This design was run with a modified .lib file in place of the original IHP SG13G2 PDK's. Gate delays, capacitances and power were changed (see the excerpt below), so these are not the results of the original IHP SG13G2. The PDK's .lef, .gds and wire RC files are unchanged.

`src/rtl/famiclone_pkg.sv`:
```
// Shared types and sizing helpers for the famiclone console detector.
package famiclone_pkg;

  typedef enum logic [1:0] {GROUND, OBSERVE, DECIDED} state_e;

  // Bits needed to hold 0..max_val.
  function automatic int cnt_w(input int max_val);
    return (max_val < 1) ? 1 : $clog2(max_val + 1);
  endfunction

endpackage

```
`src/rtl/famiclone_detect_if.sv`:
```
// PPU-side sense inputs, software re-arm and verdict outputs of the detector.
interface famiclone_detect_if;
  logic ppu_rd_in;
  logic ppu_a13;
  logic ppu_not_a13;
  logic rearm;
  logic ground_en;
  logic done;
  logic new_dendy;
  logic timed_out;

  modport master (output ppu_rd_in, ppu_a13, ppu_not_a13, rearm,
                  input  ground_en, done, new_dendy, timed_out);
  modport slave  (input  ppu_rd_in, ppu_a13, ppu_not_a13, rearm,
                  output ground_en, done, new_dendy, timed_out);
endinterface

```
`src/rtl/sync_bus.sv`:
```
// SYNC_STAGES-deep synchroniser for the three asynchronous PPU sense lines.
module sync_bus #(
  parameter int SYNC_STAGES = 2
) (
  input  logic       m2,
  input  logic       rst_n,
  input  logic [2:0] d,
  output logic [2:0] q
);
  logic [SYNC_STAGES-1:0][2:0] sync_q;

  always_ff @(posedge m2 or negedge rst_n)
    if (!rst_n) sync_q <= '0;
    else        sync_q <= {sync_q[SYNC_STAGES-2:0], d};

  assign q = sync_q[SYNC_STAGES-1];
endmodule

```
`src/rtl/famiclone_detect.sv`:
```
// Power-on console detector: grounds CIRAM /CE and /A13, then classifies the console
// from PPU reads. FAMICLONE_DETECT_RETRY_EN grants one extra attempt after a timeout.
module famiclone_detect
  import famiclone_pkg::*;
#(
  parameter int INIT_CYCLES     = 15,
  parameter int MIN_PHASE       = 3,
  parameter int MISMATCH_THRESH = 1,
  parameter int TIMEOUT_CYCLES  = 4096,
  parameter int SYNC_STAGES     = 2
) (
  input logic               m2,
  input logic               rst_n,
  famiclone_detect_if.slave bus
);
  localparam int GW = cnt_w(INIT_CYCLES);
  localparam int TW = cnt_w(TIMEOUT_CYCLES);
  localparam int PW = cnt_w(MIN_PHASE);
  localparam int MW = cnt_w(MISMATCH_THRESH);

  logic [2:0] ppu_s;
  logic       rd_s, a13_s, na13_s;

  sync_bus #(.SYNC_STAGES(SYNC_STAGES)) u_sync (
    .m2    (m2),
    .rst_n (rst_n),
    .d     ({bus.ppu_rd_in, bus.ppu_a13, bus.ppu_not_a13}),
    .q     (ppu_s)
  );
  assign rd_s   = ppu_s[2];
  assign a13_s  = ppu_s[1];
  assign na13_s = ppu_s[0];

  state_e  state_q, state_d;
  logic [GW-1:0] gnd_q, gnd_d;
  logic [TW-1:0] tmo_q, tmo_d;
  logic [PW-1:0] lo_q, lo_d, hi_q, hi_d;
  logic [MW-1:0] mis_q, mis_d;
  logic    ground_en_q, done_q, done_d, nd_q, nd_d, tof_q, tof_d;
  logic    samp, tmo_hit, retry_ok;

`ifdef FAMICLONE_DETECT_RETRY_EN
  logic retry_q;
  always_ff @(posedge m2 or negedge rst_n)
    if (!rst_n)         retry_q <= 1'b0;
    else if (bus.rearm) retry_q <= 1'b0;
    else if (tmo_hit)   retry_q <= 1'b1;
  assign retry_ok = !retry_q;
`else
  assign retry_ok = 1'b0;
`endif

  always_comb begin
    state_d = state_q;
    gnd_d   = gnd_q;
    tmo_d   = tmo_q;
    lo_d    = lo_q;
    hi_d    = hi_q;
    mis_d   = mis_q;
    done_d  = done_q;
    nd_d    = nd_q;
    tof_d   = tof_q;
    samp    = 1'b0;
    tmo_hit = 1'b0;
    case (state_q)
      GROUND: begin
        if (gnd_q == GW'(INIT_CYCLES - 1)) begin
          state_d = OBSERVE;
          gnd_d   = '0;
        end else begin
          gnd_d = gnd_q + 1'b1;
        end
      end
      OBSERVE: begin
        samp = !rd_s;
        if (samp && !a13_s && lo_q != PW'(MIN_PHASE)) lo_d = lo_q + 1'b1;
        if (samp &&  a13_s && hi_q != PW'(MIN_PHASE)) hi_d = hi_q + 1'b1;
        if (samp && (a13_s == na13_s) && mis_q != MW'(MISMATCH_THRESH)) mis_d = mis_q + 1'b1;
        // Completion is judged on post-update counts, so it wins over a same-cycle timeout.
        if (lo_d == PW'(MIN_PHASE) && hi_d == PW'(MIN_PHASE)) begin
          state_d = DECIDED;
          done_d  = 1'b1;
          nd_d    = (mis_d == MW'(MISMATCH_THRESH));
          tof_d   = 1'b0;
        end else if (tmo_q == TW'(TIMEOUT_CYCLES - 1)) begin
          tmo_hit = 1'b1;
          if (retry_ok) begin
            state_d = GROUND;
            tmo_d   = '0;
            lo_d    = '0;
            hi_d    = '0;
            mis_d   = '0;
          end else begin
            state_d = DECIDED;
            done_d  = 1'b1;
            nd_d    = 1'b0;
            tof_d   = 1'b1;
          end
        end else begin
          tmo_d = tmo_q + 1'b1;
        end
      end
      default: ;
    endcase
    if (bus.rearm) begin
      state_d = GROUND;
      gnd_d   = '0;
      tmo_d   = '0;
      lo_d    = '0;
      hi_d    = '0;
      mis_d   = '0;
      done_d  = 1'b0;
      nd_d    = 1'b0;
      tof_d   = 1'b0;
    end
  end

  always_ff @(posedge m2 or negedge rst_n)
    if (!rst_n) begin
      state_q     <= GROUND;
      gnd_q       <= '0;
      tmo_q       <= '0;
      lo_q        <= '0;
      hi_q        <= '0;
      mis_q       <= '0;
      ground_en_q <= 1'b1;
      done_q      <= 1'b0;
      nd_q        <= 1'b0;
      tof_q       <= 1'b0;
    end else begin
      state_q     <= state_d;
      gnd_q       <= gnd_d;
      tmo_q       <= tmo_d;
      lo_q        <= lo_d;
      hi_q        <= hi_d;
      mis_q       <= mis_d;
      ground_en_q <= (state_d == GROUND);
      done_q      <= done_d;
      nd_q        <= nd_d;
      tof_q       <= tof_d;
    end

  assign bus.ground_en = ground_en_q;
  assign bus.done      = done_q;
  assign bus.new_dendy = nd_q;
  assign bus.timed_out = tof_q;
endmodule
```
`src/flat_wrapper.sv`:
```
// flat-port wrapper written by rule: the top's interface ports become plain ports
module famiclone_detect_flat import famiclone_pkg::*;
#(
  parameter int INIT_CYCLES     = 15,
  parameter int MIN_PHASE       = 3,
  parameter int MISMATCH_THRESH = 1,
  parameter int TIMEOUT_CYCLES  = 4096,
  parameter int SYNC_STAGES     = 2
)
  (m2, rst_n, bus_ppu_rd_in, bus_ppu_a13, bus_ppu_not_a13, bus_rearm, bus_ground_en, bus_done, bus_new_dendy, bus_timed_out);
  famiclone_detect_if bus_i ();
  input logic m2;
  input logic rst_n;
  input wire logic [$bits(bus_i.ppu_rd_in)-1:0] bus_ppu_rd_in;
  input wire logic [$bits(bus_i.ppu_a13)-1:0] bus_ppu_a13;
  input wire logic [$bits(bus_i.ppu_not_a13)-1:0] bus_ppu_not_a13;
  input wire logic [$bits(bus_i.rearm)-1:0] bus_rearm;
  output wire logic [$bits(bus_i.ground_en)-1:0] bus_ground_en;
  output wire logic [$bits(bus_i.done)-1:0] bus_done;
  output wire logic [$bits(bus_i.new_dendy)-1:0] bus_new_dendy;
  output wire logic [$bits(bus_i.timed_out)-1:0] bus_timed_out;
  assign bus_i.ppu_rd_in = bus_ppu_rd_in;
  assign bus_i.ppu_a13 = bus_ppu_a13;
  assign bus_i.ppu_not_a13 = bus_ppu_not_a13;
  assign bus_i.rearm = bus_rearm;
  assign bus_ground_en = bus_i.ground_en;
  assign bus_done = bus_i.done;
  assign bus_new_dendy = bus_i.new_dendy;
  assign bus_timed_out = bus_i.timed_out;
  famiclone_detect #(.INIT_CYCLES(INIT_CYCLES), .MIN_PHASE(MIN_PHASE), .MISMATCH_THRESH(MISMATCH_THRESH), .TIMEOUT_CYCLES(TIMEOUT_CYCLES), .SYNC_STAGES(SYNC_STAGES)) u_core (.m2(m2), .rst_n(rst_n), .bus(bus_i));
endmodule
```
`config.mk`:
```
export PLATFORM = ihp-sg13g2
export DESIGN_NAME = famiclone_detect_flat
export DESIGN_NICKNAME = d
export VERILOG_FILES = /design/src/rtl/famiclone_pkg.sv /design/src/rtl/famiclone_detect_if.sv /design/src/rtl/sync_bus.sv /design/src/rtl/famiclone_detect.sv /design/src/flat_wrapper.sv
export SDC_FILE = /design/constraint.sdc
export NUM_CORES = 1
export LEC_CHECK = 0
export BUFFER_PORTS_ARGS = -buffer_cell sg13g2_buf_2
export CELL_PAD_IN_SITES_DETAIL_PLACEMENT = 0
export CELL_PAD_IN_SITES_GLOBAL_PLACEMENT = 1
export CORE_UTILIZATION = 45
export DETAILED_ROUTE_END_ITERATION = 10
export GPL_TIMING_DRIVEN = 0
export LIB_FILES = /design/modified/sg13g2_stdcell_typ_1p20V_25C.lib
export PLACE_DENSITY_LB_ADDON = 0.15
export SLEW_MARGIN = 20
export SYNTH_ARGS = -nofsm -noshare
export SYNTH_HDL_FRONTEND = slang
export SYNTH_HIERARCHICAL = 1
export SYNTH_SLANG_ARGS = --single-unit
export TNS_END_PERCENT = 30
```
`constraint.sdc`:
```
create_clock -name m2 -period 2.38 [get_ports m2]
set_input_delay 0.238 -clock m2 [delete_from_list [all_inputs] [get_ports m2]]
set_output_delay 0.238 -clock m2 [all_outputs]
set_load 0.02 [all_outputs]
```
`ihp-sg13g2_excerpts/config.mk`:
```
# Excerpt of ihp-sg13g2/config.mk
# A value set with ?= is a default, which the design's own settings replace.
export DONT_USE_CELLS += \
sg13g2_lgcp_1 \
sg13g2_sighold \
sg13g2_slgcp_1 \
sg13g2_dfrbp_2
export IO_PLACER_V ?= Metal2
export IO_PLACER_H ?= Metal3
export CORE_MARGIN ?= 17.5
export PLACE_DENSITY ?= 0.65
export MIN_ROUTING_LAYER    ?= Metal2
export MAX_ROUTING_LAYER    ?= Metal5
```
`ihp-sg13g2_excerpts/tech.lef`:
```
# Excerpt of ihp-sg13g2/lef/sg13g2_tech.lef
LAYER Metal2
  TYPE ROUTING ;
  DIRECTION VERTICAL ;
  PITCH 0.48 ;
  WIDTH 0.20 ;
END Metal2
LAYER Metal3
  TYPE ROUTING ;
  DIRECTION HORIZONTAL ;
  PITCH 0.42 ;
  WIDTH 0.20 ;
END Metal3
LAYER Metal4
  TYPE ROUTING ;
  DIRECTION VERTICAL ;
  PITCH 0.48 ;
  WIDTH 0.20 ;
END Metal4
LAYER Metal5
  TYPE ROUTING ;
  DIRECTION HORIZONTAL ;
  PITCH 0.42 ;
  WIDTH 0.20 ;
END Metal5
# Excerpt of ihp-sg13g2/lef/sg13g2_stdcell.lef
SITE CoreSite
  CLASS CORE ;
  SIZE 0.48 BY 3.78 ;
END CoreSite
```
`ihp-sg13g2_excerpts/setRC.tcl`:
```
# Excerpt of ihp-sg13g2/setRC.tcl
# kohm/um and pF/um, for estimates until the routed wires are extracted.
set_layer_rc -layer Metal2 -resistance 2.53519E-03 -capacitance 1.69121E-04
set_layer_rc -layer Metal3 -resistance 1.54329E-03 -capacitance 1.82832E-04
set_layer_rc -layer Metal4 -resistance 6.31424E-04 -capacitance 1.66454E-04
set_layer_rc -layer Metal5 -resistance 6.84051E-04 -capacitance 8.57431E-05
set_wire_rc -signal -resistance 2.07259E-03 -capacitance 1.73072E-04
set_wire_rc -clock -resistance 2.48603E-03 -capacitance 1.44812E-04
```
`ihp-sg13g2_excerpts/modified/cells.lib`:
```
/* modified .lib: these are not the original PDK's values */
/* An excerpt, not the whole library; the values are the modified ones that the flow read. It holds,
   for a selection of cell families, the type with the most instances after synthesis (run 1). It
   also covers part of the worst setup path after layout (run 1). Some of that path's arcs have
   their delay table, with only the index points near the path's slews and loads. Of an arc's
   conditions, only those that set its delay on the path are kept. The other tables are samples, cut
   to their first index points. Everything else is left out. */
/* /design/modified/sg13g2_stdcell_typ_1p20V_25C.lib (modified) */
library (sg13g2_stdcell_typ_1p20V_25C) {
  delay_model : table_lookup;
  capacitive_load_unit (1,pf);
  leakage_power_unit : "1pW";
  time_unit : "1ns";
  voltage_unit : "1V";
  nom_voltage : 1.2;
  power_lut_template (POWER_7x7ds1) {
    variable_1 : input_transition_time;
    variable_2 : total_output_net_capacitance;
  }
  lu_table_template (TIMING_DELAY_7x7ds1) {
    variable_1 : input_net_transition;
    variable_2 : total_output_net_capacitance;
  }
  power_lut_template (passive_POWER_7x1ds1) {
    variable_1 : input_transition_time;
  }
  cell (sg13g2_a21o_2) {
    area : 14.5152;
    pin (X) {
      direction : "output";
      function : "((A1*A2)+B1)";
      max_capacitance : 0.6;
      timing () {
        related_pin : "A2";
        timing_sense : positive_unate;
        timing_type : combinational;
        when : "!B1";
        cell_fall (TIMING_DELAY_7x7ds1) {
          index_1 ("0.0186, 0.0966");
          index_2 ("0.001, 0.0468");
          values ( \
            "0.1282, 0.207152", \
            "0.1609, 0.239912" \
          );
        }
      }
    }
    pin (A1) {
      direction : "input";
      capacitance : 0.00310164;
      rise_capacitance : 0.00306516;
      fall_capacitance : 0.00313813;
    }
    pin (A2) {
      direction : "input";
      capacitance : 0.00309485;
      rise_capacitance : 0.00312381;
      fall_capacitance : 0.00306588;
    }
    pin (B1) {
      direction : "input";
      capacitance : 0.00294093;
      rise_capacitance : 0.00299094;
      fall_capacitance : 0.00289092;
    }
  }
  cell (sg13g2_a21oi_1) {
    area : 9.072;
    cell_leakage_power : 106.464;
    pin (Y) {
      direction : "output";
      function : "!((A1*A2)+B1)";
      max_capacitance : 0.3;
      internal_power () {
        related_pin : "B1";
        rise_power (POWER_7x7ds1) {
          index_1 ("0.0186, 0.0966, 0.174");
          index_2 ("0.001, 0.0234, 0.039");
          values ( \
            "0.00271188, 0.00325296, 0.00320304", \
            "0.00264, 0.00295201, 0.00301009", \
            "0.00282622, 0.00285944, 0.0029314" \
          );
        }
      }
    }
    pin (A1) {
      direction : "input";
      capacitance : 0.00322489;
      rise_capacitance : 0.00319493;
      fall_capacitance : 0.00325485;
    }
    pin (A2) {
      direction : "input";
      capacitance : 0.00326295;
      rise_capacitance : 0.00331253;
      fall_capacitance : 0.00321338;
    }
    pin (B1) {
      direction : "input";
      capacitance : 0.00307977;
      rise_capacitance : 0.00315522;
      fall_capacitance : 0.00300434;
    }
  }
  cell (sg13g2_and2_1) {
    area : 9.072;
    cell_leakage_power : 105.96;
    pin (X) {
      direction : "output";
      function : "(A*B)";
      max_capacitance : 0.3;
      timing () {
        related_pin : "A";
        timing_sense : positive_unate;
        timing_type : combinational;
        cell_rise (TIMING_DELAY_7x7ds1) {
          index_1 ("0.0186, 0.0966");
          index_2 ("0.001, 0.0234, 0.039");
          values ( \
            "0.0696124, 0.141836, 0.187724", \
            "0.103412, 0.176657, 0.222466" \
          );
        }
      }
    }
    pin (A) {
      direction : "input";
      capacitance : 0.00254256;
      rise_capacitance : 0.00254437;
      fall_capacitance : 0.00254074;
    }
    pin (B) {
      direction : "input";
      capacitance : 0.00253612;
      rise_capacitance : 0.0025895;
      fall_capacitance : 0.00248274;
    }
  }
  cell (sg13g2_buf_1) {
    area : 7.2576;
    cell_leakage_power : 94.8726;
    pin (X) {
      direction : "output";
      function : "A";
      max_capacitance : 0.3;
      timing () {
        related_pin : "A";
        timing_sense : positive_unate;
        timing_type : combinational;
        cell_rise (TIMING_DELAY_7x7ds1) {
          index_1 ("0.0186, 0.0966");
          index_2 ("0.001, 0.0234, 0.039");
          values ( \
            "0.0303175, 0.0703421, 0.0969235", \
            "0.0506143, 0.0910291, 0.117654" \
          );
        }
      }
    }
    pin (A) {
      direction : "input";
      capacitance : 0.00228602;
      rise_capacitance : 0.00231566;
      fall_capacitance : 0.00225639;
    }
  }
  cell (sg13g2_dfrbpq_1) {
    area : 48.9888;
    cell_leakage_power : 740.248;
    pin (Q) {
      direction : "output";
      function : "IQ";
      max_capacitance : 0.3;
      timing () {
        related_pin : "CLK";
        timing_sense : non_unate;
        timing_type : rising_edge;
        cell_rise (TIMING_DELAY_7x7ds1) {
          index_1 ("0.0186, 0.0966, 0.174");
          index_2 ("0.001, 0.0234");
          values ( \
            "0.0859716, 0.121856", \
            "0.106636, 0.142836", \
            "0.120754, 0.156888" \
          );
        }
      }
    }
    pin (CLK) {
      direction : "input";
      capacitance : 0.00216035;
      rise_capacitance : 0.00231609;
      fall_capacitance : 0.00197865;
      internal_power () {
        rise_power (passive_POWER_7x1ds1) {
          index_1 ("0.0186, 0.0966");
          values ( \
            "0.0122619, 0.0118332" \
          );
        }
      }
    }
    pin (D) {
      direction : "input";
      capacitance : 0.0011073;
      rise_capacitance : 0.00109943;
      fall_capacitance : 0.00111518;
    }
    pin (RESET_B) {
      direction : "input";
      capacitance : 0.00396759;
      rise_capacitance : 0.00397534;
      fall_capacitance : 0.00396114;
    }
    ff (IQ,IQN) {
      clear : "RESET_B'";
      clocked_on : "CLK";
      next_state : "D";
    }
  }
  cell (sg13g2_inv_1) {
    area : 5.4432;
    cell_leakage_power : 91.3546;
    pin (Y) {
      direction : "output";
      function : "!(A)";
      max_capacitance : 0.3;
      timing () {
        related_pin : "A";
        timing_sense : negative_unate;
        timing_type : combinational;
        cell_rise (TIMING_DELAY_7x7ds1) {
          index_1 ("0.0186, 0.0966, 0.174");
          index_2 ("0.001, 0.0234");
          values ( \
            "0.0203591, 0.0840479", \
            "0.0394351, 0.126105", \
            "0.0489647, 0.15942" \
          );
        }
      }
    }
    pin (A) {
      direction : "input";
      capacitance : 0.00249468;
      rise_capacitance : 0.0025397;
      fall_capacitance : 0.00244967;
    }
  }
  cell (sg13g2_mux2_1) {
    area : 18.144;
    cell_leakage_power : 342.411;
    pin (X) {
      direction : "output";
      function : "(!S*A0)+(S*A1)";
      max_capacitance : 0.3;
      timing () {
        related_pin : "S";
        timing_sense : negative_unate;
        timing_type : combinational;
        when : "(A0 * !A1)";
        cell_fall (TIMING_DELAY_7x7ds1) {
          index_1 ("0.0186, 0.0966");
          index_2 ("0.001, 0.0234");
          values ( \
            "0.127518, 0.188309", \
            "0.158233, 0.218957" \
          );
        }
      }
    }
    pin (A0) {
      direction : "input";
      capacitance : 0.00250249;
      rise_capacitance : 0.00254071;
      fall_capacitance : 0.00246427;
    }
    pin (A1) {
      direction : "input";
      capacitance : 0.00259615;
      rise_capacitance : 0.00263421;
      fall_capacitance : 0.00255809;
    }
    pin (S) {
      direction : "input";
      capacitance : 0.00454528;
      rise_capacitance : 0.00458693;
      fall_capacitance : 0.00450363;
    }
  }
  cell (sg13g2_nand2_1) {
    area : 7.2576;
    cell_leakage_power : 82.8705;
    pin (Y) {
      direction : "output";
      function : "!(A*B)";
      max_capacitance : 0.3;
      timing () {
        related_pin : "A";
        timing_sense : negative_unate;
        timing_type : combinational;
        cell_rise (TIMING_DELAY_7x7ds1) {
          index_1 ("0.0186, 0.0966");
          index_2 ("0.001, 0.0234");
          values ( \
            "0.0131764, 0.050379", \
            "0.0253492, 0.0751175" \
          );
        }
      }
    }
    pin (A) {
      direction : "input";
      capacitance : 0.00303023;
      rise_capacitance : 0.00307402;
      fall_capacitance : 0.00298643;
    }
    pin (B) {
      direction : "input";
      capacitance : 0.00312703;
      rise_capacitance : 0.00325083;
      fall_capacitance : 0.00300321;
    }
  }
  cell (sg13g2_nor2_1) {
    area : 7.2576;
    cell_leakage_power : 81.265;
    pin (Y) {
      direction : "output";
      function : "!(A+B)";
      max_capacitance : 0.3;
      timing () {
        related_pin : "A";
        timing_sense : negative_unate;
        timing_type : combinational;
        cell_rise (TIMING_DELAY_7x7ds1) {
          index_1 ("0.0186, 0.0966, 0.174");
          index_2 ("0.001, 0.0234");
          values ( \
            "0.0348168, 0.143521", \
            "0.0544568, 0.169353", \
            "0.0651284, 0.191893" \
          );
        }
      }
      internal_power () {
        related_pin : "B";
        rise_power (POWER_7x7ds1) {
          index_1 ("0.0186, 0.0966, 0.174");
          index_2 ("0.001, 0.0234");
          values ( \
            "0.00229732, 0.00272701", \
            "0.00221153, 0.00246651", \
            "0.00237001, 0.00244376" \
          );
        }
      }
    }
    pin (A) {
      direction : "input";
      capacitance : 0.00273661;
      rise_capacitance : 0.00271096;
      fall_capacitance : 0.00276226;
    }
    pin (B) {
      direction : "input";
      capacitance : 0.00262715;
      rise_capacitance : 0.00269349;
      fall_capacitance : 0.00256081;
    }
  }
  cell (sg13g2_o21ai_1) {
    area : 9.072;
    cell_leakage_power : 154.501;
    pin (Y) {
      direction : "output";
      function : "!((A1+A2)*B1)";
      max_capacitance : 0.3;
      timing () {
        related_pin : "A1";
        timing_sense : negative_unate;
        timing_type : combinational;
        cell_rise (TIMING_DELAY_7x7ds1) {
          index_1 ("0.0186, 0.0966, 0.174");
          index_2 ("0.001, 0.0234");
          values ( \
            "0.0407733, 0.136412", \
            "0.0581625, 0.15618", \
            "0.0694692, 0.173097" \
          );
        }
      }
    }
    pin (A1) {
      direction : "input";
      capacitance : 0.00354013;
      rise_capacitance : 0.00363739;
      fall_capacitance : 0.00344287;
    }
    pin (A2) {
      direction : "input";
      capacitance : 0.00350763;
      rise_capacitance : 0.00370392;
      fall_capacitance : 0.00331134;
    }
    pin (B1) {
      direction : "input";
      capacitance : 0.00337011;
      rise_capacitance : 0.0034646;
      fall_capacitance : 0.00327562;
    }
  }
  cell (sg13g2_or3_1) {
    area : 12.7008;
    cell_leakage_power : 93.8807;
    pin (X) {
      direction : "output";
      function : "(A+B+C)";
      max_capacitance : 0.3;
      timing () {
        related_pin : "A";
        timing_sense : positive_unate;
        timing_type : combinational;
        cell_rise (TIMING_DELAY_7x7ds1) {
          index_1 ("0.0186, 0.0966");
          index_2 ("0.001, 0.0234, 0.039");
          values ( \
            "0.0374427, 0.0766743, 0.102026", \
            "0.0611564, 0.100617, 0.125945" \
          );
        }
      }
    }
    pin (A) {
      direction : "input";
      capacitance : 0.00204944;
      rise_capacitance : 0.0020578;
      fall_capacitance : 0.00204109;
    }
    pin (B) {
      direction : "input";
      capacitance : 0.00199683;
      rise_capacitance : 0.00202586;
      fall_capacitance : 0.0019678;
    }
    pin (C) {
      direction : "input";
      capacitance : 0.00189843;
      rise_capacitance : 0.00197452;
      fall_capacitance : 0.00182236;
    }
  }
  cell (sg13g2_xnor2_1) {
    area : 14.5152;
    cell_leakage_power : 220.087;
    pin (Y) {
      direction : "output";
      function : "!(A^B)";
      max_capacitance : 0.3;
      timing () {
        related_pin : "A";
        timing_sense : non_unate;
        timing_type : combinational;
        cell_rise (TIMING_DELAY_7x7ds1) {
          index_1 ("0.0186, 0.0966, 0.174");
          index_2 ("0.001, 0.0234");
          values ( \
            "0.0310058, 0.106257", \
            "0.0467045, 0.124592", \
            "0.0564569, 0.140429" \
          );
        }
      }
    }
    pin (A) {
      direction : "input";
      capacitance : 0.00494718;
      rise_capacitance : 0.00497638;
      fall_capacitance : 0.00491797;
    }
    pin (B) {
      direction : "input";
      capacitance : 0.00447771;
      rise_capacitance : 0.00449646;
      fall_capacitance : 0.00445897;
    }
  }
}
```
# results with the modified .lib
== Word-level counts from Yosys, hierarchy flattened ==
Index checks and enable logic that the tools add are counted.

* Add/sub/neg operators: 5
* Equal/unequal tests: 10
* Mux-type cells: 34
* Bitwise operators: 1
* Reductions and logical operators: 16

{| class="wikitable"
|+ Operators by type and width
! cell !! count
|-
| 2-to-1 mux 13 bit || 4
|-
| 2-to-1 mux 2 bit || 12
|-
| 2-to-1 mux 1 bit || 14
|-
| adder 13 x 1 -> 13 bit (second input constant) || 1
|-
| == test 13 x 12 -> 1 bit (second input constant) || 1
|-
| 2-to-1 mux 4 bit || 3
|-
| inequality test 2 bit (second input constant) || 4
|-
| logical AND 1 bit || 7
|-
| adder 2 x 1 -> 2 bit (second input constant) || 2
|-
| adder 4 x 1 -> 4 bit (second input constant) || 1
|-
| == test 2 bit (second input constant) || 2
|-
| == test 4 bit (second input constant) || 1
|-
| zero test 2 bit || 2
|-
| case mux 2 bit (2 select lines) || 1
|-
| nonzero test 2 bit || 2
|-
| AND reduction 3 bit || 1
|-
| nonzero test 3 bit || 1
|-
| == test 2 x 1 -> 1 bit (second input constant) || 1
|-
| zero test 1 bit || 2
|-
| AND reduction 2 bit || 1
|-
| adder 1 bit (second input constant) || 1
|-
| == test 1 bit || 1
|-
| NOT 1 bit || 1
|}

* Bits in registers: 34
* Input bits: 6
* Output and inout bits: 4
* Logic and storage cells: 78

== Longest topological paths before layout ==
Gate-level depths: netlist (run 1).

* Word-level depth: 11
* Depth in mapped cells: 6
* Mapped depth without buffers: 5

== Hierarchy ==
Netlist (run 1), hierarchy kept.

{| class="wikitable"
|+ By module, submodules not included
! module !! instances !! cells each !! area an instance (um^2) !! seq. area each (um^2)
|-
| famiclone_detect || 1 || 161 || 2652.6 || 1371.7
|-
| sync_bus || 1 || 9 || 315.7 || 293.9
|}

== Worst setup path after synthesis (run 1) ==
OpenSTA, ideal clock, no wires.

* Path type: flip-flop to flip-flop
* Start: reg u_core.u_sync.sync_q, in the netlist u_core/u_sync/q[1]
* End: reg u_core.tmo_q[2]
* Library setup time: 0.067 ns
* Data arrival time: 0.964 ns
* Data required time: 2.313 ns
* Setup slack: 1.348 ns
* Stages on the path, launching flop included: 7
* Buffers on the path: 1
* Clock period less this slack: 1.032 ns
* Path through: dfrbpq_1 buf_1 mux2_1 a21o_2 a221oi_1 a21o_2 a21oi_2

* Longest elaborated chain between the ends: 9
* Elaborated cells on any way between the ends: 14
* Classes of those cells: eq/ne (3); mux (4); reduce/logical (7)

{| class="wikitable"
|+ Ends and longest elaborated chain
! item !! RTL line !! source
|-
| start, declared || sync_bus.sv:10 || <nowiki>logic [SYNC_STAGES-1:0][2:0] sync_q;</nowiki>
|-
| start signal, assigned || sync_bus.sv:14 || <nowiki>else sync_q <= {sync_q[SYNC_STAGES-2:0], d};</nowiki>
|-
| zero test 1 bit || famiclone_detect.sv:76 || <nowiki>if (samp && !a13_s && lo_q != PW'(MIN_PHASE)) lo_d = lo_q + 1'b1;</nowiki>
|-
| logical AND 1 bit (2 in series) || famiclone_detect.sv:76 ||
|-
| 2-to-1 mux 2 bit || famiclone_detect.sv:76 ||
|-
| 2-to-1 mux 2 bit || famiclone_detect.sv:65 || <nowiki>case (state_q)</nowiki>
|-
| == test 2 bit || famiclone_detect.sv:80 || <nowiki>if (lo_d == PW'(MIN_PHASE) && hi_d == PW'(MIN_PHASE)) begin</nowiki>
|-
| logical AND 1 bit * || famiclone_detect.sv:80 ||
|-
| inequality test 2 bit (no line) * || -- ||
|-
| AND reduction 3 bit (no line) * || -- ||
|-
| end signal, assigned || famiclone_detect.sv:133 || <nowiki>tmo_q <= tmo_d;</nowiki>
|-
| end, declared || famiclone_detect.sv:36 || <nowiki>logic [TW-1:0] tmo_q, tmo_d;</nowiki>
|}

Every way passes the cells marked *; elsewhere a longest branch is shown, timed or not. The select of a mux whose other input is x is not followed.
A chain may end at the register's enable or synchronous reset.

== Final worst setup path (run 1) ==
Same ends and word-level chain as after synthesis.

== Use of the excerpt's cells after synthesis (run 1) ==
{| class="wikitable"
|+ Cells by type
! library cell !! count !! total area (um^2)
|-
| dfrbpq_1 || 34 || 1665.6
|-
| a21oi_1 || 17 || 154.2
|-
| nor2_1 || 16 || 116.1
|-
| inv_1 || 13 || 70.8
|-
| o21ai_1 || 10 || 90.7
|-
| nand2_1 || 9 || 65.3
|-
| and2_1 || 8 || 72.6
|-
| buf_1 || 7 || 50.8
|-
| mux2_1 || 5 || 90.7
|-
| a21o_2 || 2 || 29.0
|-
| or3_1 || 2 || 25.4
|-
| xnor2_1 || 1 || 14.5
|-
| other types (16) || 46 || 522.5
|-
| total || 170 || 2968.3
|}

== Cell delays on the worst setup path of the routed design (run 1) ==
With extracted wires. A load is pins plus wire; the timer also models wire resistance, so a delay can differ from the table's value at that load.

* Path type: flip-flop to flip-flop
* Clock arrival at the launching flip-flop: 0.1270 ns

{| class="wikitable"
|+ Arc by arc
! library cell !! pins !! transitions !! wire delay to the input (ns) !! slew at the input (ns) !! fanout !! load capacitance (pF) !! cell delay (ns)
|-
| dfrbpq_1 || CLK to Q || rise to rise || 0.0000 || 0.0218 || 1 || 0.0027 || 0.0895
|-
| buf_1 || A to X || rise to rise || 0.0000 || 0.0128 || 4 || 0.0185 || 0.0600
|-
| mux2_1 || S to X || rise to fall || 0.0001 || 0.0504 || 1 || 0.0038 || 0.1477
|-
| a21o_2 || A2 to X || fall to fall || 0.0000 || 0.0343 || 5 || 0.0267 || 0.1788
|-
| a221oi_1 || A2 to Y || fall to rise || 0.0003 || 0.0667 || 5 || 0.0237 || 0.3472
|-
| a21o_2 || A2 to X || rise to rise || 0.0002 || 0.3561 || 1 || 0.0072 || 0.2087
|-
| a21oi_2 || A1 to Y || rise to fall || 0.0000 || 0.0410 || 1 || 0.0014 || 0.0459
|}

* Data arrival time: 1.2054 ns
* Data required time: 2.4434 ns
* Setup slack: 1.2380 ns

# results with the modified .lib
==> impl_metrics.csv, run 1 <==
group,metric,value,unit
outcome,status,"finished clean",
timing,whs,0.102,ns
timing,max_freq,0.876,GHz
timing,fin_crit_sh,48.0,%
power_and_ir_drop,powerDensity,381,nW/um^2
die,rows,21,
die,nWellTaps,0,
timing,fin_ws,1.24,ns
cts,hold_buffers,0,
timing,rsz0062_at_grt,"false",
die,io_pins,10,
timing,drv_fanout,0,
layout,syn_to_final_growth,10.8,%
cts,cts_buffers,9,
route,drc,0,
cts,h-tree-depth,3,
layout,fin_cells,203,
route,wl_metal3,1.88,mm
die,die_w,116,microns
logic_synthesis,synth_nets,176,
placed_design,dp_hpwl,3.40,mm
timing,fin_skew,0.00286,ns
hold_path,hold_path_class,"register to register",
die,start_util,46.4,%
route,wl_metal4,115,microns
route,ant_nets,0,
route,initialDrtViolationCount,75,
cts,insertion_delay,0.13,ns
logic_synthesis,synth_cell_types,28,
power_and_ir_drop,power,0.00125,W
setup_path,rrSetupSlack,1.24,ns
route,firstDrtPassIters,4,
setup_path,cp_max_fo,5,
layout,antennaDiodeCount,0,
die,core-area,6400,sq um
grt,antenna_found_initial,0,
logic_synthesis,synth_cells,170,
job,max-cap-violations,0,
cts,postCtsResizedCells,0,
placed_design,portBuffers,8,
logic_synthesis,avgSynthCellArea,17.5,sq um
timing,slew_headroom,85.8,%
timing,tightest_slew,0.356,ns
setup_path,start_kind,"register",
timing,fin_tns_setup,0,ns
logic_synthesis,synth_seq_cells,34,
setup_path,crit_arrival,1.21,ns
setup_path,required,2.44,ns
grt,grt_pass1_vias,1283,
logic_synthesis,ys.flop_type,"dfrbpq_1",
route,num_vias,1260,
timing,period_minus_slack,1.14,ns
grt,grt.total_usage,5.24,%
route,wire_per_inst,22.8,microns
cts,path_clk_slew,0.02,ns
placed_design,dp_cells,188,
placed_design,pre_cts_ws,1.23,ns
logic_synthesis,synth_warnings,5,
grt,grt_start_max_net_pins,9,
route,totalWireLength,4.62,mm
logic_synthesis,yosys.area.top_type,"dfrbpq_1",
timing,hold_viol,0,
placed_design,gp_congestion,0.455,
timing,setup_viol,0,
route,viasPerCell,6.21,
layout,num-nets-final,205,
power_and_ir_drop,p_leak,250,nW
cts,clockBufferDepth,2,
setup_path,crit_path_end_kind,"register",
logic_synthesis,seq_area_frac_synth,56.1,%
logic_synthesis,synth_common_cells,"34 x dfrbpq_1, 17 x a21oi_1, 16 x nor2_1",
cts,cts_tree,"built",
power_and_ir_drop,peakVddDrop,2.12,mV
logic_synthesis,synthTopCellsByArea,"dfrbpq_1 56%, a21oi_1 5.2%, nor2_1 3.9%",
die,die_height,116,microns
route,metal2_length,2.63,mm
cts,cts_setup_buffers,0,
logic_synthesis,netlist_area,2970,sq um
cts,cts_root_buf,"buf_4",
cts,clock_sinks,34,
die,die_area,13500,sq um
logic_synthesis,synth_most_common_cell,"dfrbpq_1",
grt,grt_overflow_total,0,
logic_synthesis,synth_top_area_share,56.1,%
layout,drive_gt1_share,10.8,%
timing,drv_slew,0,
grt,grt_pass1_wl,7.60,mm
setup_path,worstSetupPathType,"register to register",
-- per-layer routing --
layer	vias up	part of all wire, %	track usage, %
Metal5	-	0	0
Metal4	0	2.5	0.281
Metal3	18	41	7.33
Metal2	565	57	14.3
Metal1	677	-	-
-- worst max-delay path, cell delays in order (launching register included) --
cell and delay (ns):
dfrbpq_1 0.09, buf_1 0.06, mux2_1 0.15, a21o_2 0.18, a221oi_1 0.35, a21o_2 0.21
a21oi_2 0.05
-- power breakdown --
group | internal [W] | total [W] | switching, W
Clock | 0.000225 | 0.000350 | 0.000125
Combinational | 0.0000135 | 0.0000319 | 0.0000184
Sequential | 0.000866 | 0.000869 | 0.00000290
-- cells by family (layout without fill, tap and decap cells) --
logic type	count (synthesis)	after routing	synth area share (%)
muxes	5	5	3.06
and+or+nand+nor	70	70	22.1
xor gates and xnor gates	2	2	0.978
buffers and inverters	20	53	4.10
AOI/OAI and AO/OA	39	39	13.6
DFF	34	34	56.1
-- cells in the final DEF (no fill, tap or decap), types with 3 or more instances in the layout --
cell type,netlist,layout
a21o_1,4,4
nor2b_1,4,4
buf_4,0,9
dfrbpq_1,34,34
nor3_1,3,3
a21oi_1,17,17
nand3b_1,3,3
nand2_1,9,9
nor2_1,16,16
mux2_1,5,5
and2_1,8,8
nand4_1,4,4
buf_1,7,23
o21ai_1,10,10
nand2b_1,6,6
nand3_1,6,6
buf_2,0,8
and4_1,3,3
inv_1,13,13
-- sequential cells by signal, indices dropped and copies added, names as in the netlist --
register and count:
u_core/gnd_q 4, u_core/bus.new_dendy 1, u_core/bus.done 1, u_core/u_sync/sync_q 3, u_core/hi_q 2, u_core/bus.ground_en 1
u_core/bus.timed_out 1, u_core/mis_q 1, u_core/tmo_q 13, u_core/u_sync/q 3, u_core/lo_q 2, u_core/state_q 2
-- per-stage QoR --
step	instance area [sq um]	utilization, %
final	3290	51.4
after global routing	3290	51.4
after CTS	3290	51.4
after detailed placement	3110	48.6
after global placement	3040	47.5
after floorplan	2970	-
-- cell type report --
type,count,area [sq um]
inverters,13,70.8
plain buffers,7,50.8
fillers,360,3110
multi-input cells,116,1180
repair buffers,18,145
clock buffers,15,174
flip-flops and latches,34,1670
-- final timing paths --
kind,start,end,depth (start not counted)
worst max-delay path,u_core/u_sync/q[1]$_DFF_PN0_,u_core/tmo_q[2]$_DFFE_PN0P_,6
worst min-delay path,u_core/u_sync/sync_q[1]$_DFF_PN0_,u_core/u_sync/q[1]$_DFF_PN0_,0
worst max register to register,u_core/u_sync/q[1]$_DFF_PN0_,u_core/tmo_q[2]$_DFFE_PN0P_,6
worst min register to register,u_core/u_sync/sync_q[1]$_DFF_PN0_,u_core/u_sync/q[1]$_DFF_PN0_,0
max in group asynchronous,rst_n,u_core/gnd_q[3]$_DFFE_PN0P_,3
min in group asynchronous,rst_n,u_core/state_q[1]$_DFF_PN0_,2
No activity file was read; power rests on OpenSTA's default activity.
==> run 2: changes to the inputs <==
==> constraint.sdc (replaced) <==
create_clock -name m2 -period 1.1 [get_ports m2]
set_input_delay 0.11 -clock m2 [delete_from_list [all_inputs] [get_ports m2]]
set_output_delay 0.11 -clock m2 [all_outputs]
set_load 0.02 [all_outputs]
# results with the modified .lib
==> run 2 against run 1 <==
Net effect:
- global-route usage is the same
- clock power grew 120%
- utilization grew 0.26 points
- first-iteration DRC count grew 27%
- fmax grew 15%
- combinational power grew 120%
- design area grew 0.50%
- die area is the same
- via count grew 0.79%
- largest power group unchanged
- sequential cell count is the same
- worst hold slack lost 0.068 ns
==> impl_metrics.csv, run 2 (synthesis results as in run 1) <==
group,metric,value,unit
route,wl_metal3,1.87,mm
power_and_ir_drop,power,0.00270,W
placed_design,dp_cells,188,
cts,h-tree-depth,3,
setup_path,crit_arrival,1.06,ns
timing,hold_viol,0,
grt,grt_start_max_net_pins,9,
timing,drv_slew,0,
route,ant_nets,0,
die,core-area,6400,sq um
grt,grt_pass1_vias,1289,
layout,drive_gt1_share,11.2,%
cts,insertion_delay,0.13,ns
grt,grt_overflow_total,0,
outcome,status,"finished clean",
setup_path,crit_path_end_kind,"register",
layout,reg.largest.list,"u_core/tmo_q: 13 flops, u_core/gnd_q: 4 flops",
cts,cts_tree,"built",
layout,multi_input_area,1180,sq um
die,start_util,46.4,%
timing,fin_crit_sh,90.4,%
placed_design,pre_cts_ws,-0.0474,ns
die,rows,21,
die,die_area,13500,sq um
placed_design,gp_congestion,0.455,
die,nWellTaps,0,
timing,period_minus_slack,0.994,ns
placed_design,dp_hpwl,3.40,mm
route,metal2_length,2.63,mm
route,viasPerCell,6.20,
power_and_ir_drop,peakVddDrop,4.58,mV
hold_path,hold_path_class,"input pin to register",
grt,grt_pass1_wl,7.63,mm
timing,drv_fanout,0,
timing,fin_skew,0.00238,ns
timing,rsz0062_at_grt,"false",
grt,grt.total_usage,5.24,%
layout,nFillCells,360,
cts,cts_buffers,9,
cts,clockBufferDepth,2,
layout,largest_register_ffs,13,
setup_path,cp_max_fo,8,
cts,cts_root_buf,"buf_4",
route,wl_metal4,123,microns
route,num_vias,1270,
power_and_ir_drop,powerDensity,818,nW/um^2
layout,num-nets-final,207,
placed_design,portBuffers,8,
timing,max_freq,1.01,GHz
cts,clock_sinks,34,
timing,setup_viol,0,
power_and_ir_drop,p_leak,249,nW
route,initialDrtViolationCount,95,
die,die_height,116,microns
setup_path,required,1.16,ns
die,io_pins,10,
route,drc,0,
timing,tightest_slew,0.222,ns
route,wire_per_inst,22.5,microns
cts,cts_setup_buffers,2,
setup_path,start_kind,"register",
cts,path_clk_slew,0.02,ns
layout,seqCellArea,1670,sq um
timing,whs,0.0343,ns
cts,hold_buffers,0,
route,totalWireLength,4.62,mm
layout,final_cell_mix,"34 x dfrbpq_1, 24 x buf_1, 17 x a21oi_1, 16 x nor2_1, 13 x inv_1",
die,die_w,116,microns
setup_path,worstSetupPathType,"register to register",
layout,largest_register,"u_core/tmo_q",
route,firstDrtPassIters,4,
cts,postCtsResizedCells,0,
timing,slew_headroom,91.1,%
job,max-cap-violations,0,
layout,final_common_cell,"dfrbpq_1",
layout,antennaDiodeCount,0,
layout,fin_cells,205,
layout,syn_to_final_growth,11.3,%
grt,antenna_found_initial,0,
timing,fin_ws,0.106,ns
## run 2: critical path: stages (launching register included)
cell and delay [ns]:
dfrbpq_1 0.09, buf_1 0.06, mux2_1 0.15, a21o_2 0.18, a21oi_2 0.13, buf_1 0.12
and4_1 0.19, nor3_1 0.03
## run 2: layer usage
layer / part of all wire (%) / global-route usage (%) / vias to the layer above
Metal5: 0 / 0 / -
Metal3: 40 / 7.57 / 19
Metal4: 2.7 / 0.281 / 0
Metal1: - / - / 681
Metal2: 57 / 14.0 / 570
## run 2: power by group
group	switching, W	internal (W)	total (W)
Combinational	0.0000396	0.0000293	0.0000689
Sequential	0.00000628	0.00187	0.00188
Clock	0.000267	0.000488	0.000755
Total	0.000313	0.00239	0.00270
## run 2: worst paths after layout
kind	from	to	slack, ns	depth (start not counted)
setup / recovery	u_core/u_sync/q[1]$_DFF_PN0_	u_core/tmo_q[11]$_DFFE_PN0P_	0.11	7
hold / removal	bus_ppu_a13	u_core/u_sync/sync_q[1]$_DFF_PN0_	0.03	1
setup reg to reg	u_core/u_sync/q[1]$_DFF_PN0_	u_core/tmo_q[11]$_DFFE_PN0P_	0.11	7
hold reg to reg	u_core/u_sync/sync_q[1]$_DFF_PN0_	u_core/u_sync/q[1]$_DFF_PN0_	0.10	0
max in group asynchronous	rst_n	u_core/gnd_q[3]$_DFFE_PN0P_	0.78	3
min in group asynchronous	rst_n	u_core/state_q[1]$_DFF_PN0_	0.18	2
## run 2: area by class of cell
class / count / share of cell area, %
Inverter: 13 / 2.14
Sequential cell: 34 / 50.4
Clock buffer: 15 / 5.27
Buffer: 7 / 1.54
Multi-Input combinational cell: 116 / 35.7
Timing Repair Buffer: 20 / 4.89
## run 2: per-stage QoR
step	utilization, %	area (sq um)	setup TNS (ns)
final	51.6	3300	0
after global routing	51.6	3300	0
after CTS	51.6	3300	0
after detailed placement	48.6	3110	-0.0573
after global placement	47.5	3040	-0.0299
after floorplan	-	2970	0
==> run 3: changes to the inputs <==
--- a/config.mk
+++ b/config.mk
@@ -13,6 +13,7 @@
 export GPL_TIMING_DRIVEN = 0
 export LIB_FILES = /design/modified/sg13g2_stdcell_typ_1p20V_25C.lib
 export PLACE_DENSITY_LB_ADDON = 0.15
+export SETUP_SLACK_MARGIN = 0.2
 export SLEW_MARGIN = 20
 export SYNTH_ARGS = -nofsm -noshare
 export SYNTH_HDL_FRONTEND = slang
# results with the modified .lib
==> run 3 against run 2 <==
Net effect:
- sequential share of layout area shrank 0.66 points
- global-route usage is essentially flat
- clock power grew 1%
- first-iteration DRC count grew 5.3%
- combinational power grew 3.8%
- fmax grew 11%
- routed wire length grew 2.2%
- sequential cell count is the same
- setup slack gained 0.10 ns
- design area grew 1.3%
- largest power group unchanged
==> impl_metrics.csv, run 3 (synthesis results as in run 1) <==
group,metric,value,unit
layout,largest_register,"u_core/tmo_q",
timing,hold_viol,0,
die,start_util,46.4,%
cts,cts_tree,"built",
route,wl_metal3,2.07,mm
setup_path,cp_max_fo,5,
timing,drv_fanout,0,
power_and_ir_drop,peakVddDrop,4.25,mV
cts,path_clk_slew,0.02,ns
layout,antennaDiodeCount,0,
grt,grt.total_usage,5.28,%
timing,setup_viol,0,
timing,max_freq,1.12,GHz
cts,cts_root_buf,"buf_4",
grt,grt_start_max_net_pins,9,
layout,postLayoutCellArea,3350,sq um
timing,period_minus_slack,0.894,ns
cts,insertion_delay,0.13,ns
grt,grt_pass1_wl,7.80,mm
route,wl_metal4,140,microns
layout,final_common_cell,"dfrbpq_1",
cts,cts_buffers,9,
timing,tightest_slew,0.210,ns
setup_path,crit_path_end_kind,"register",
cts,clockBufferDepth,2,
die,io_pins,10,
placed_design,dp_hpwl,3.37,mm
route,initialDrtViolationCount,100,
timing,drv_slew,0,
grt,antenna_found_initial,0,
placed_design,dp_cells,188,
placed_design,placed_cell_area,3120,sq um
timing,fin_skew,0.00334,ns
layout,final_cell_mix,"34 x dfrbpq_1, 26 x buf_1, 17 x a21oi_1, 16 x nor2_1, 13 x inv_1",
route,drc,0,
placed_design,gp_congestion,0.467,
setup_path,start_kind,"register",
cts,clock_sinks,34,
route,ant_nets,0,
grt,grt_overflow_total,0,
outcome,status,"finished clean",
timing,rsz0062_at_grt,"true",
timing,fin_crit_sh,81.2,%
setup_path,worstSetupPathType,"register to register",
layout,largest_register_ffs,13,
route,viasPerCell,6.15,
route,firstDrtPassIters,4,
die,die_w,116,microns
setup_path,crit_arrival,0.96,ns
power_and_ir_drop,p_leak,239,nW
hold_path,hold_path_class,"input pin to register",
cts,h-tree-depth,3,
job,max-cap-violations,0,
layout,fin_cells,210,
die,rows,21,
layout,num-nets-final,212,
die,core-area,6400,sq um
placed_design,portBuffers,8,
timing,slew_headroom,91.6,%
route,wire_per_inst,22.5,microns
layout,reg.largest.list,"u_core/tmo_q: 13 flops, u_core/gnd_q: 4 flops",
setup_path,required,1.16,ns
die,die_height,116,microns
route,totalWireLength,4.72,mm
layout,drive_gt1_share,12.9,%
layout,syn_to_final_growth,12.8,%
grt,grt_pass1_vias,1288,
route,num_vias,1292,
die,nWellTaps,0,
power_and_ir_drop,powerDensity,811,nW/um^2
die,die_area,13500,sq um
route,metal2_length,2.51,mm
timing,fin_tns_setup,0,ns
[run 3: cell types whose count changed in the layout (fill, tap and decap cells not counted), sizes merged]
cell	delta
buf	+5
[run 3: metrics by stage]
stage	setup slack (ns)	total power, W	utilization, %	hold slack [ns]
3_3_place_gp	0.0245	0.00195	47.5	0.100
3_5_place_dp	0.0133	0.00196	48.7	0.0996
4_1_cts	0.185	0.00274	51.9	0.0290
6_report	0.206	0.00272	52.3	0.0341
5_1_grt	0.179	0.00280	52.3	0.0191
2_1_floorplan	0.102	0.00193	-	0.0992
[run 3: final cells by class]
cell class              instances  area, sq um
repair buffers                 25          201
clock buffers                  15          174
multi-input cells             116         1180
flip-flops and latches         34         1670
inverters                      13         70.8
plain buffers                   7         52.6
fillers                       377         3050
[run 3: where the power goes]
group          internal, W  total (W)  switching, W
sequential         0.00187    0.00188    0.00000627
combinational    0.0000304  0.0000715     0.0000410
clock             0.000488   0.000765      0.000277
[run 3: critical path, stage by stage (launching register included)]
cell and delay [ns]:
dfrbpq_1 0.09, buf_2 0.04, mux2_1 0.14, a21o_2 0.17
a221oi_1 0.15, buf_2 0.08, nand3_1 0.05, mux2_1 0.12
[run 3: layer usage]
layer / track usage (%) / share of wire, %
Metal5: 0 / 0
Metal4: 0 / 3.0
Metal3: 7.72 / 44
Metal2: 14.3 / 53
[run 3: what timing repair did]
action | CTS | global route
setup buffers | 4 | 3
gates resized for setup | 0 | 3
setup endpoints to repair | 7 | 15
hold buffers | 0 | 0
pin swaps | 3 | 3
[run 3: worst paths after layout]
kind | start | end | slack [ns] | cells past startpoint
max | u_core/u_sync/q[1]$_DFF_PN0_ | u_core/tmo_q[3]$_DFFE_PN0P_ | 0.21 | 7
min reg2reg | u_core/u_sync/sync_q[0]$_DFF_PN0_ | u_core/u_sync/q[0]$_DFF_PN0_ | 0.10 | 0
max reg2reg | u_core/u_sync/q[1]$_DFF_PN0_ | u_core/tmo_q[3]$_DFFE_PN0P_ | 0.21 | 7
max in group asynchronous | rst_n | u_core/u_sync/q[0]$_DFF_PN0_ | 0.64 | 4
min in group asynchronous | rst_n | u_core/u_sync/sync_q[2]$_DFF_PN0_ | 0.18 | 2
min | bus_ppu_rd_in | u_core/u_sync/sync_q[2]$_DFF_PN0_ | 0.03 | 1
